===== src/rtl/cp_remover.sv =====
// cp_remover
//   Cyclic-prefix removal and symbol framing. Takes the time-aligned sample
//   stream from the timing synchronizer. The first accepted sample is the
//   first CP sample of the first symbol. For every OFDM symbol the block
//   drops the NCP prefix samples and forwards the NFFT useful samples to the
//   FFT over a Wishbone-style streaming handshake. It flags the first useful
//   sample of each symbol and counts completed symbols per frame.
//
// Ports
//   CLK_I, RST_I            clock, synchronous active-high reset
//   DAT_I/CYC_I/STB_I/ACK_O upstream slave side   ([31:16] imag, [15:0] real)
//   DAT_O/CYC_O/STB_O/WE_O  downstream master side
//   ACK_I                   downstream accept
//   SOS_O                   start of symbol, qualified by STB_O
//   SYM_CNT                 completed symbols in the current frame (saturating)
//   ABORT_O                 one-cycle pulse when the frame ends mid-symbol
module cp_remover #(
  parameter int NFFT = 256,
  parameter int NCP  = 64,
  parameter int CW   = 9,
  parameter int SW   = 8
) (
  input  logic          CLK_I,
  input  logic          RST_I,
  input  logic [31:0]   DAT_I,
  input  logic          CYC_I,
  input  logic          STB_I,
  output logic          ACK_O,
  output logic [31:0]   DAT_O,
  output logic          CYC_O,
  output logic          STB_O,
  output logic          WE_O,
  input  logic          ACK_I,
  output logic          SOS_O,
  output logic [SW-1:0] SYM_CNT,
  output logic          ABORT_O
);

  typedef enum logic [1:0] {IDLE, CP, DATA, DRAIN} state_t;

  state_t        state, state_nx;
  logic [CW-1:0] cnt, cnt_nx;
  logic [SW-1:0] sym_nx;
  logic          abort_nx;
  logic          load;
  logic          out_xfer;

  assign WE_O     = STB_O;
  assign out_xfer = STB_O & ACK_I;

  always_comb begin
    state_nx = state;
    cnt_nx   = cnt;
    sym_nx   = SYM_CNT;
    abort_nx = 1'b0;
    ACK_O    = 1'b0;
    load     = 1'b0;
    case (state)
      IDLE: begin
        cnt_nx = '0;
        if (CYC_I) state_nx = CP;
      end
      CP: begin
        if (!CYC_I) begin
          // A drop on a symbol boundary (CP count 0) is a clean frame end.
          state_nx = DRAIN;
          abort_nx = (cnt != '0);
          cnt_nx   = '0;
        end else begin
          // Prefix samples are always taken and thrown away.
          ACK_O = STB_I;
          if (STB_I) begin
            if (cnt == CW'(NCP - 1)) begin
              state_nx = DATA;
              cnt_nx   = '0;
            end else begin
              cnt_nx = cnt + 1'b1;
            end
          end
        end
      end
      DATA: begin
        if (!CYC_I) begin
          state_nx = DRAIN;
          abort_nx = 1'b1;
          cnt_nx   = '0;
        end else begin
          // Accept when the output slot is free or is being emptied this cycle.
          ACK_O = STB_I & (~STB_O | ACK_I);
          if (ACK_O) begin
            load = 1'b1;
            if (cnt == CW'(NFFT - 1)) begin
              state_nx = CP;
              cnt_nx   = '0;
              if (SYM_CNT != '1) sym_nx = SYM_CNT + 1'b1;
            end else begin
              cnt_nx = cnt + 1'b1;
            end
          end
        end
      end
      DRAIN: begin
        if (!STB_O) begin
          state_nx = IDLE;
          sym_nx   = '0;
        end
      end
      default: state_nx = IDLE;
    endcase
  end

  always_ff @(posedge CLK_I) begin
    if (RST_I) begin
      state   <= IDLE;
      cnt     <= '0;
      SYM_CNT <= '0;
      ABORT_O <= 1'b0;
      DAT_O   <= '0;
      STB_O   <= 1'b0;
      SOS_O   <= 1'b0;
      CYC_O   <= 1'b0;
    end else begin
      state   <= state_nx;
      cnt     <= cnt_nx;
      SYM_CNT <= sym_nx;
      ABORT_O <= abort_nx;
      if (load) begin
        // Load wins over drain, so back-to-back transfers leave no bubble.
        DAT_O <= DAT_I;
        STB_O <= 1'b1;
        SOS_O <= (cnt == '0);
        CYC_O <= 1'b1;
      end else if (out_xfer) begin
        STB_O <= 1'b0;
        SOS_O <= 1'b0;
      end
      if (state == DRAIN && !STB_O) CYC_O <= 1'b0;
    end
  end

endmodule


===== config.mk =====
export PLATFORM = ihp-sg13g2
export DESIGN_NAME = cp_remover
export DESIGN_NICKNAME = d
export VERILOG_FILES = /design/src/rtl/cp_remover.sv
export SDC_FILE = /design/constraint.sdc
export NUM_CORES = 1
export LEC_CHECK = 0
export BUFFER_PORTS_ARGS = -buffer_cell sg13g2_buf_2
export CAP_MARGIN = 20
export CORE_ASPECT_RATIO = 0.6
export CORE_MARGIN = 20
export CORE_UTILIZATION = 28
export CTS_CLUSTER_DIAMETER = 200
export DETAILED_ROUTE_END_ITERATION = 10
export HOLD_SLACK_MARGIN = 0.12
export PLACE_DENSITY = 0.55
export SYNTH_ARGS = -nofsm -noshare
export SYNTH_HDL_FRONTEND = slang
export SYNTH_SLANG_ARGS = --single-unit

===== constraint.sdc =====
create_clock -name CLK_I -period 1.7 [get_ports CLK_I]
set_clock_uncertainty 0.15 [all_clocks]
set_input_delay 0.085 -clock CLK_I [delete_from_list [all_inputs] [get_ports CLK_I]]
set_output_delay 0.085 -clock CLK_I [all_outputs]
set_load 0.05 [all_outputs]

==> reports/qor.csv, run 1 <==
stage;metric;value;unit
detailed_routing;wl_metal2;5940;µm
global_route;grt_usage;0.0515;
placement;hpwl;8990;µm
logic_synthesis;synthTopCellsByArea;dfrbpq_1 (53%), nand2_1 (11%), a21oi_1 (8.2%);
placement;portBuffers;82;
sta;min_period;1600;ps
clock_tree;insertion_delay;180;ps
sta;slew_violations;0;
detailed_routing;wl;11800;µm
die;ios;83;
global_route;grt_pass1_wl;18200;µm
sta;finalHoldViolations;0;
worst_setup_path;cp_cell_sequence;buf_2 -> dlygate4sd3_1 -> nand2_2 -> nand2b_2 -> or2_2 -> nand2_1 -> a21oi_1 -> dlygate4sd3_1;
pwr;p_switching;0.463;mW
logic_synthesis;yosys.area.top_type;dfrbpq_1;
pwr;switching_share;0.168;
clock_tree;htree_levels;3;
die;dieArea;30800;µm²
sta;drv_fanout;0;
detailed_routing;first_pass_iters;4;
clock_tree;cts.clk_slew.worst_paths;30;ps
logic_synthesis;synthesis.area;5070;µm²
pwr;p_int;2.30;mW
pwr;ir_worst_vdd;6330;µV
sta;tightest_slew;367;ps
status;status;complete, no violations;
sta;max_freq;0.627;GHz
clock_tree;clock-sinks;55;
flow_run;maxCapViolCount;0;
detailed_routing;drtIter0Drc;116;
logic_synthesis;ys_seq_area_frac;0.531;
worst_setup_path;crit_path_end_kind;flip-flop;
die;die_y;144;µm
pwr;clock_power_share;0.254;
pwr;p_leak;658;nW
die;taps;0;
logic_synthesis;synth_top_area_frac;0.531;
logic_synthesis;ys_warn_count;1;
detailed_routing;antenna_left;0;
placement;dp.cells;454;
pwr;p_comb_frac;0.096;
hold_path;hold_path.class;reg2reg;
worst_setup_path;cp-start-kind;primary input;
worst_setup_path;path_max_fanout;8;
placement;finalWeightedCongestion;0.545;
die;fp.dieW;214;µm
worst_setup_path;crit_required;1610;ps
worst_setup_path;critPathKind;in2reg;
die;initial_core_util;0.298;
logic_synthesis;avgSynthCellArea;16.0;µm²
clock_tree;cts_buffers;9;
final_layout;final_nets;542;
pwr;p_seq_frac;0.651;
die;coreArea;17000;µm²
global_route;antenna_found_initial;0;
detailed_routing;routed_via_density;5.16;
sta;holdWs;144;ps
logic_synthesis;synthFlopType;dfrbpq_1;
final_layout;final_core_util;0.413;
placement;placed_area;6150;µm²
die;fp-row-count;26;
detailed_routing;drc;0;
detailed_routing;dr_wl_metal4;101;µm
worst_setup_path;slowest_stage;dlygate4sd3_1;
sta;period_share;0.938;
logic_synthesis;yosysMostFrequentCell;nand2_1;
global_route;grt_pass1_vias;2822;
global_route;grt.overflow.total;0;
sta;rsz0062_at_grt;no;
final_layout;design_area;7040;µm²
detailed_routing;wl_per_cell;23.4;µm
clock_tree;clock-root-buffer;buf_8;
clock_tree;clk_path_buf_depth;2;
logic_synthesis;ys_types;33;
final_layout;syn2layout_area_growth;38.8;%
sta;setup_violations;0;
worst_setup_path;arrival;1510;ps
sta;finalSetupTns;0;ps
worst_setup_path;slowest_delay;390;ps
final_layout;antennaDiodeCount;0;
worst_setup_path;cp_top_family;buffers and inverters;
pwr;pwr_density_cell;393;nW/µm²
logic_synthesis;synthCells;316;
global_route;grt_max_degree;9;
logic_synthesis;synth_common_cells;nand2_1 (78), dfrbpq_1 (55), a21oi_1 (46), nand3_1 (15), nor2_1 (14);
sta;slew_headroom;0.854;
logic_synthesis;ys_ff_latch;55;
clock_tree;cts_tree;done;
final_layout;instances_no_fill;504;
worst_setup_path;cp_common_cell;dlygate4sd3_1;
detailed_routing;vias;2602;
final_layout;drive_above_1_share;0.212;
worst_setup_path;crit_buf_inv;3;
detailed_routing;metal3_length;5750;µm
power by group through the flow:
| stage | Clock, mW | Combinational [mW] | Sequential, mW |
|---|---|---|---|
| floorplan | 0 | 0.123 | 1.83 |
| global placement | 0 | 0.207 | 1.82 |
| detailed placement | 0 | 0.206 | 1.82 |
| CTS | 0.739 | 0.258 | 1.80 |
| global route | 0.772 | 0.290 | 1.80 |
| finish | 0.702 | 0.264 | 1.80 |
logic make-up after synthesis:
group                     after synthesis  share of synthesized area
xor gates and xnor gates                7                     0.0200
other                                   1                    0.00143
DFF                                    55                      0.531
AOI/OAI and AO/OA                      61                      0.114
buffers and inverters                  24                     0.0476
muxes                                   2                    0.00716
and+or+nand+nor                       166                      0.278
state kept, by name, summed over array words and instances, names as in the netlist:
| name | count |
|---|---|
| state | 2 |
| ABORT_O | 1 |
| DAT_O | 32 |
| CYC_O | 1 |
| SOS_O | 1 |
| SYM_CNT | 8 |
| cnt | 9 |
| STB_O | 1 |
worst reg2reg max path, delay by kind of cell, from the launching register on:
family                 cells  stage delay (ps)
buffers and inverters      1              370
AND/OR/NAND/NOR            4              480
flip-flops                 1              250
AO/OA/AOI/OAI              1               80
through the flow:
stage	worst slack (ps)	total power [mW]
after floorplan	285	1.96
after global routing	46.8	2.86
final	105	2.77
after CTS	1.10	2.80
after detailed placement	294	2.02
after global placement	346	2.02
layout make-up:
cell class | count | area, µm²
multi-input cells | 236 | 2140
clock buffers | 9 | 212
inverters | 4 | 21.8
fillers | 1088 | 9990
flip-flops and latches | 55 | 2690
repair buffers | 144 | 1570
clock inverters | 1 | 5.44
tie cells | 55 | 399
placed cells by master, fill, tap and decap left out, types with 5 or more instances in the layout:
master	count
buf_8	10
o21ai_1	6
nor3_1	7
and2_1	7
dfrbpq_1	55
nand2_1	77
nand3_1	15
nand4_1	11
inv_1	5
buf_1	20
nor2_1	14
tiehi	55
buf_2	84
nand2b_1	11
xor2_1	6
dlygate4sd3_1	38
a21oi_1	46
per-layer routing:
layer / share of wire / global-route usage
Metal5: 0 / 0
Metal4: 0.0086 / 0
Metal3: 0.49 / 0.0941
Metal2: 0.50 / 0.113
what timing repair did:
| action | 4_1_cts | 5_1_grt |
|---|---|---|
| resized for setup | 0 | 4 |
| hold endpoints to repair | 38 | 1 |
| hold buffers | 37 | 1 |
| endpoints found under the setup margin | 0 | 2 |
| setup buffers | 0 | 2 |
path summary, 6_finish.rpt:
path / from / end / slack (ps) / cells past startpoint
max reg2reg: STB_O / DAT_O[9] / 260 / 6
max: CYC_I / DAT_O[9] / 100 / 8
min: DAT_O[0] / DAT_O[0] / 140 / 2
min reg2reg: DAT_O[0] / DAT_O[0] / 140 / 2
Note: power is estimated with default switching activity, not from simulation.
==> run 2, diff against run 1 <==
--- a/config.mk
+++ b/config.mk
@@ -13,7 +13,6 @@
 export CTS_CLUSTER_DIAMETER = 200
 export DETAILED_ROUTE_END_ITERATION = 10
 export HOLD_SLACK_MARGIN = 0.12
-export PLACE_DENSITY = 0.55
 export SYNTH_ARGS = -nofsm -noshare
 export SYNTH_HDL_FRONTEND = slang
 export SYNTH_SLANG_ARGS = --single-unit
==> reports/qor.csv, run 2 (synthesis gave the netlist of run 1 again) <==
stage;metric;value;unit;change
status;status;complete, no violations;;unchanged
final_layout;syn2layout_area_growth;37.9;%;was 38.8%
clock_tree;htree_levels;3;;unchanged
sta;finalSetupTns;0;ps;unchanged
detailed_routing;first_pass_iters;4;;unchanged
worst_setup_path;worstSetupStartpoint;ACK_I;;was CYC_I
final_layout;largest_register;DAT_O;;unchanged
worst_setup_path;slowest_stage;dlygate4sd3_1;;unchanged
sta;drv_fanout;0;;unchanged
pwr;switching_share;0.166;;was 0.168
pwr;pwr_density_cell;394;nW/µm²;was 393 nW/µm²
worst_setup_path;reg2reg_from;STB_O;;unchanged
pwr;p_switching;0.458;mW;was 0.463 mW
global_route;grt_pass1_wl;18600;µm;was 18,200 µm
detailed_routing;wl;12100;µm;was 11,800 µm
worst_setup_path;crit_path_end_kind;output pin;;was flip-flop
die;die_y;144;µm;unchanged
clock_tree;cts.clk_slew.worst_paths;30;ps;about the same
final_layout;drive_above_1_share;0.200;;was 0.212
clock_tree;cts_setup_buffers;0;;unchanged
sta;slew_violations;0;;unchanged
clock_tree;clock-sinks;55;;unchanged
clock_tree;insertion_delay;180;ps;about the same
hold_path;hold_path.class;reg2reg;;unchanged
detailed_routing;routed_via_density;5.32;;was 5.16
pwr;ir_worst_vdd;7620;µV;was 6330 µV
hold_path;hp-start;CYC_O;;was DAT_O[0]
detailed_routing;vias;2681;;was 2,602
die;fp-row-count;26;;unchanged
clock_tree;cts_tree;done;;unchanged
flow_run;maxCapViolCount;0;;unchanged
worst_setup_path;path_max_fanout;8;;unchanged
die;taps;0;;unchanged
sta;min_period;1610;ps;was 1600 ps
detailed_routing;drtIter0Drc;65;;was 116
clock_tree;clock-root-buffer;buf_8;;unchanged
worst_setup_path;crit_required;1460;ps;was 1610 ps
worst_setup_path;cp_cell_sequence;dlygate4sd3_1 -> buf_2 -> nand2b_1 -> nand2b_1 -> or2_2 -> buf_1 -> o21ai_1 -> buf_2;;was buf_2 -> dlygate4sd3_1 -> nand2_2 -> nand2b_2 -> or2_2 -> nand2_1 -> a21oi_1 -> dlygate4sd3_1
final_layout;final_common_cell;buf_2;;unchanged
global_route;grt.overflow.total;0;;unchanged
detailed_routing;drc;0;;unchanged
global_route;grt_pass1_vias;2849;;was 2,822
detailed_routing;wl_per_cell;24.0;µm;was 23.4 µm
final_layout;reg_top3;DAT_O (32), cnt (9), SYM_CNT (8);;unchanged
sta;finalHoldViolations;0;;unchanged
sta;setup_violations;0;;unchanged
final_layout;fillCellCount;1066;;was 1,088
detailed_routing;antenna_left;0;;unchanged
sta;tightest_slew;340;ps;was 367 ps
die;coreArea;17000;µm²;unchanged
sta;max_freq;0.620;GHz;was 0.627 GHz
clock_tree;cts_buffers;9;;unchanged
final_layout;final_nets;542;;unchanged
worst_setup_path;cp_top_family;buffers and inverters;;unchanged
pwr;power;2.76;mW;was 2.77 mW
placement;finalWeightedCongestion;0.530;;was 0.545
final_layout;antennaDiodeCount;0;;unchanged
placement;hpwl;9170;µm;was 8990 µm
placement;portBuffers;82;;unchanged
global_route;antenna_found_initial;0;;unchanged
worst_setup_path;slowest_delay;340;ps;was 390 ps
pwr;p_comb_frac;0.097;;was 0.096
final_layout;largest_reg_flops;32;;unchanged
die;initial_core_util;0.298;;unchanged
global_route;grt_max_degree;9;;unchanged
sta;period_share;0.949;;was 0.938
die;dieArea;30800;µm²;unchanged
worst_setup_path;arrival;1380;ps;was 1510 ps
sta;slew_headroom;0.864;;was 0.854
die;fp.dieW;214;µm;unchanged
pwr;p_leak;662;nW;was 658 nW
clock_tree;clk_path_buf_depth;2;;unchanged
pwr;p_int;2.30;mW;about the same
worst_setup_path;critPathKind;in2out;;was in2reg
global_route;grt_usage;0.0528;;was 0.0515
die;ios;83;;unchanged
pwr;p_seq_frac;0.652;;was 0.651
worst_setup_path;cp-start-kind;primary input;;unchanged
pwr;clock_power_share;0.251;;was 0.254
worst_setup_path;crit_buf_inv;4;;was 3
final_layout;mostFrequentLayoutCells;buf_2 (82), nand2_1 (78), dfrbpq_1 (55), tiehi (55), a21oi_1 (46);;was buf_2 (84), nand2_1 (77), dfrbpq_1 (55), tiehi (55), a21oi_1 (46)
[run 2: cell types whose count changed in the layout (fill, tap and decap cells not counted)]
cell	delta
buf_1	+5
buf_2	-2
buf_4	-1
buf_8	-1
dlygate4sd3_1	-1
nand2_1	+1
nand2_2	-1
nand2b_1	+1
nand2b_2	-1
[run 2: layout make-up]
cell class,instances,area [µm²],share of cell area
Sequential cell,55,2690,0.385
Multi-Input combinational cell,236,2130,0.305
Timing Repair Buffer,144,1530,0.219
Tie cell,55,399,0.0571
Clock buffer,9,212,0.0304
Inverter,4,21.8,0.00311
Clock inverter,1,5.44,0.000778
[run 2: per-stage QoR]
| step | util | instance area, µm² | hold slack (ps) | worst slack [ps] | std cells |
|---|---|---|---|---|---|
| floorplan | - | 5460 | 35.9 | 285 | 370 |
| global route | 0.411 | 6990 | 156 | -0.721 | 504 |
| CTS | 0.411 | 6990 | 129 | 53.7 | 504 |
| detailed placement | 0.362 | 6170 | 112 | 262 | 457 |
| global placement | 0.362 | 6170 | 101 | 317 | 457 |
| finish | 0.411 | 6990 | 144 | 85.9 | 504 |
[run 2: worst reg2reg max path: cells and delay by family, from the launching register on]
family | cells | stage delay, ps
DFF | 1 | 250
and+or+nand+nor | 4 | 620
buffers and inverters | 1 | 230
AOI/OAI and AO/OA | 1 | 70
[run 2: layer usage]
layer / routed length (µm) / GRT usage / up-vias
Metal1: - / - / 1431
Metal2: 6410 / 0.126 / 1207
Metal3: 5520 / 0.0891 / 43
Metal4: 168 / 0.000141 / 0
Metal5: 0 / 0 / -
[run 2: power by group through the flow]
stage | Sequential [mW] | Combinational (mW) | Clock [mW]
after floorplan | 1.83 | 0.123 | 0
after global routing | 1.80 | 0.289 | 0.771
final | 1.80 | 0.266 | 0.693
after CTS | 1.80 | 0.262 | 0.742
after detailed placement | 1.82 | 0.210 | 0
after global placement | 1.81 | 0.205 | 0
[run 2: worst paths after layout]
path,slack [ps],to,cells past startpoint
setup / recovery,90,ACK_O,8
hold / removal,140,CYC_O,2
setup reg to reg,250,DAT_O[15],6
hold reg to reg,140,CYC_O,2
[run 2: what timing repair did]
action | CTS | global route
hold endpoints to repair | 45 | 0
endpoints found under the setup margin | 0 | 1
hold buffers | 37 | 0
gates resized for setup | 0 | 1
==> run 3, diff against run 2 <==
--- a/config.mk
+++ b/config.mk
@@ -5,14 +5,15 @@
 export SDC_FILE = /design/constraint.sdc
 export NUM_CORES = 1
 export LEC_CHECK = 0
-export BUFFER_PORTS_ARGS = -buffer_cell sg13g2_buf_2
 export CAP_MARGIN = 20
 export CORE_ASPECT_RATIO = 0.6
 export CORE_MARGIN = 20
 export CORE_UTILIZATION = 28
 export CTS_CLUSTER_DIAMETER = 200
 export DETAILED_ROUTE_END_ITERATION = 10
+export DONT_BUFFER_PORTS = 1
 export HOLD_SLACK_MARGIN = 0.12
 export SYNTH_ARGS = -nofsm -noshare
 export SYNTH_HDL_FRONTEND = slang
 export SYNTH_SLANG_ARGS = --single-unit
+export TNS_END_PERCENT = 50
==> reports/qor.csv, run 3 (synthesis gave the netlist of run 1 again) <==
stage;metric;value;unit;change
status;status;complete, no violations;;unchanged
die;fp-row-count;26;;unchanged
final_layout;final_common_cell;nand2_1;;was buf_2
sta;min_period;1590;ps;was 1610 ps
clock_tree;cts_buffers;9;;unchanged
die;die_y;144;µm;unchanged
clock_tree;htree_levels;3;;unchanged
global_route;grt_pass1_wl;16800;µm;was 18,600 µm
die;taps;0;;unchanged
global_route;grt_max_degree;54;;was 9
worst_setup_path;path_max_fanout;8;;unchanged
worst_setup_path;critPathKind;in2out;;unchanged
worst_setup_path;cp_cell_sequence;dlygate4sd3_1 -> buf_2 -> nand2_2 -> nand2b_1 -> or2_2 -> o21ai_1 -> buf_4;;was dlygate4sd3_1 -> buf_2 -> nand2b_1 -> nand2b_1 -> or2_2 -> buf_1 -> o21ai_1 -> buf_2
clock_tree;clock-sinks;55;;unchanged
clock_tree;clk_path_buf_depth;2;;unchanged
worst_setup_path;crit_required;1460;ps;about the same
final_layout;mostFrequentLayoutCells;nand2_1 (77), dfrbpq_1 (55), tiehi (55), a21oi_1 (46), dlygate4sd3_1 (36);;was buf_2 (82), nand2_1 (78), dfrbpq_1 (55), tiehi (55), a21oi_1 (46)
die;dieArea;30800;µm²;unchanged
flow_run;maxCapViolCount;0;;unchanged
sta;setup_violations;0;;unchanged
detailed_routing;drc;0;;unchanged
placement;pre_cts_ws;239;ps;was 262 ps
sta;rsz0062_at_grt;no;;
hold_path;hold_path.class;in2reg;;was reg2reg
worst_setup_path;arrival;1360;ps;was 1380 ps
pwr;p_seq_frac;0.669;;was 0.652
final_layout;largest_reg_flops;32;;unchanged
worst_setup_path;slowest_delay;380;ps;was 340 ps
sta;worst_slack;105;ps;was 85.9 ps
global_route;grt_usage;0.0483;;was 0.0528
pwr;p_int;2.27;mW;was 2.30 mW
final_layout;multiInputGateArea;2130;µm²;about the same
pwr;p_comb_frac;0.073;;was 0.097
final_layout;seq_area;2690;µm²;unchanged
pwr;ir_worst_vdd;11800;µV;was 7620 µV
worst_setup_path;slowest_stage;dlygate4sd3_1;;unchanged
final_layout;syn2layout_area_growth;24.9;%;was 37.9%
final_layout;final_nets;468;;was 542
die;ios;83;;unchanged
sta;tightest_slew;465;ps;was 340 ps
placement;finalWeightedCongestion;0.534;;was 0.530
clock_tree;insertion_delay;180;ps;about the same
final_layout;fillCellCount;1102;;was 1,066
final_layout;antennaDiodeCount;0;;unchanged
die;coreArea;17000;µm²;unchanged
clock_tree;cts_tree;done;;unchanged
worst_setup_path;crit_path_end_kind;output pin;;unchanged
global_route;antenna_found_initial;0;;unchanged
pwr;clock_power_share;0.258;;was 0.251
pwr;switching_share;0.168;;was 0.166
final_layout;reg_top3;DAT_O (32), cnt (9), SYM_CNT (8);;unchanged
sta;slew_violations;0;;unchanged
detailed_routing;antenna_left;0;;unchanged
die;initial_core_util;0.298;;unchanged
detailed_routing;routed_via_density;5.65;;was 5.32
pwr;p_leak;693;nW;was 662 nW
detailed_routing;wl_per_cell;26.1;µm;was 24.0 µm
worst_setup_path;cp-start-kind;primary input;;unchanged
detailed_routing;wl;11200;µm;was 12,100 µm
detailed_routing;vias;2429;;was 2,681
detailed_routing;drtIter0Drc;75;;was 65
sta;finalSetupTns;0;ps;unchanged
detailed_routing;first_pass_iters;4;;unchanged
clock_tree;clock-root-buffer;buf_8;;unchanged
sta;finalHoldViolations;0;;unchanged
pwr;pwr_density_cell;431;nW/µm²;was 394 nW/µm²
global_route;grt.overflow.total;0;;unchanged
final_layout;largest_register;DAT_O;;unchanged
clock_tree;cts.clk_slew.worst_paths;30;ps;about the same
die;fp.dieW;214;µm;unchanged
sta;period_share;0.938;;was 0.949
final_layout;drive_above_1_share;0.0558;;was 0.200
sta;max_freq;0.627;GHz;was 0.620 GHz
sta;drv_fanout;0;;unchanged
placement;portBuffers;0;;was 82
placement;hpwl;8110;µm;was 9170 µm
sta;slew_headroom;0.815;;was 0.864
pwr;p_switching;0.457;mW;was 0.458 mW
global_route;grt_pass1_vias;2535;;was 2,849
-- run 3: cell count changes in the layout (fill, tap and decap cells not counted) --
cell,before,now
buf_4,0,2
buf_1,25,30
buf_2,82,1
dlygate4sd3_1,37,36
nand2_2,0,1
buf_8,9,10
nand2_1,78,77
-- run 3: power by group through the flow --
stage          sequential [mW]  clock [mW]  combinational (mW)
6_report                  1.82       0.704               0.200
4_1_cts                   1.82       0.732               0.190
3_3_place_gp              1.84           0               0.123
5_1_grt                   1.83       0.770               0.220
2_1_floorplan             1.83           0               0.123
3_5_place_dp              1.84           0               0.123
-- run 3: critical path, delay by kind of cell --
| kind | cells | cell delay (ps) |
|---|---|---|
| AOI/OAI and AO/OA | 1 | 90 |
| buffers and inverters | 3 | 710 |
| and+or+nand+nor | 3 | 460 |
-- run 3: path summary, 6_finish.rpt --
path	start	end	slack, ps	cells after the start
min	ACK_I	SYM_CNT[1]	170	5
max	CYC_I	ACK_O	110	7
min reg2reg	cnt[7]	cnt[7]	170	2
max reg2reg	STB_O	DAT_O[12]	270	7
-- run 3: area by class of cell --
class / instances / share of cell area
clock buffers: 9 / 0.0335
clock inverters: 1 / 0.000859
inverters: 4 / 0.00344
multi-input cells: 236 / 0.337
flip-flops and latches: 55 / 0.425
tie cells: 55 / 0.0630
repair buffers: 70 / 0.137
-- run 3: metal layers --
layer	global-route usage	routed length, µm	share of wire
Metal2	0.107	5650	0.50
Metal4	0	116	0.010
Metal3	0.0875	5440	0.49
Metal5	0	0	0
-- run 3: metrics by stage --
stage               area, µm²  instances   util  power (mW)  hold WS [ps]
floorplan                5460        370      -        1.96          35.9
global placement         5430        374  0.319        1.96          36.0
detailed placement       5430        374  0.319        1.97          40.2
CTS                      6240        420  0.366        2.75           144
finish                   6330        430  0.372        2.73           167
global route             6330        430  0.372        2.81           176
-- run 3: repair_timing --
action | in CTS | in global routing
endpoints found under the hold margin | 55 | 0
resized for setup | 0 | 3
hold buffers | 36 | 0
setup endpoints to repair | 0 | 36
setup buffers | 0 | 1
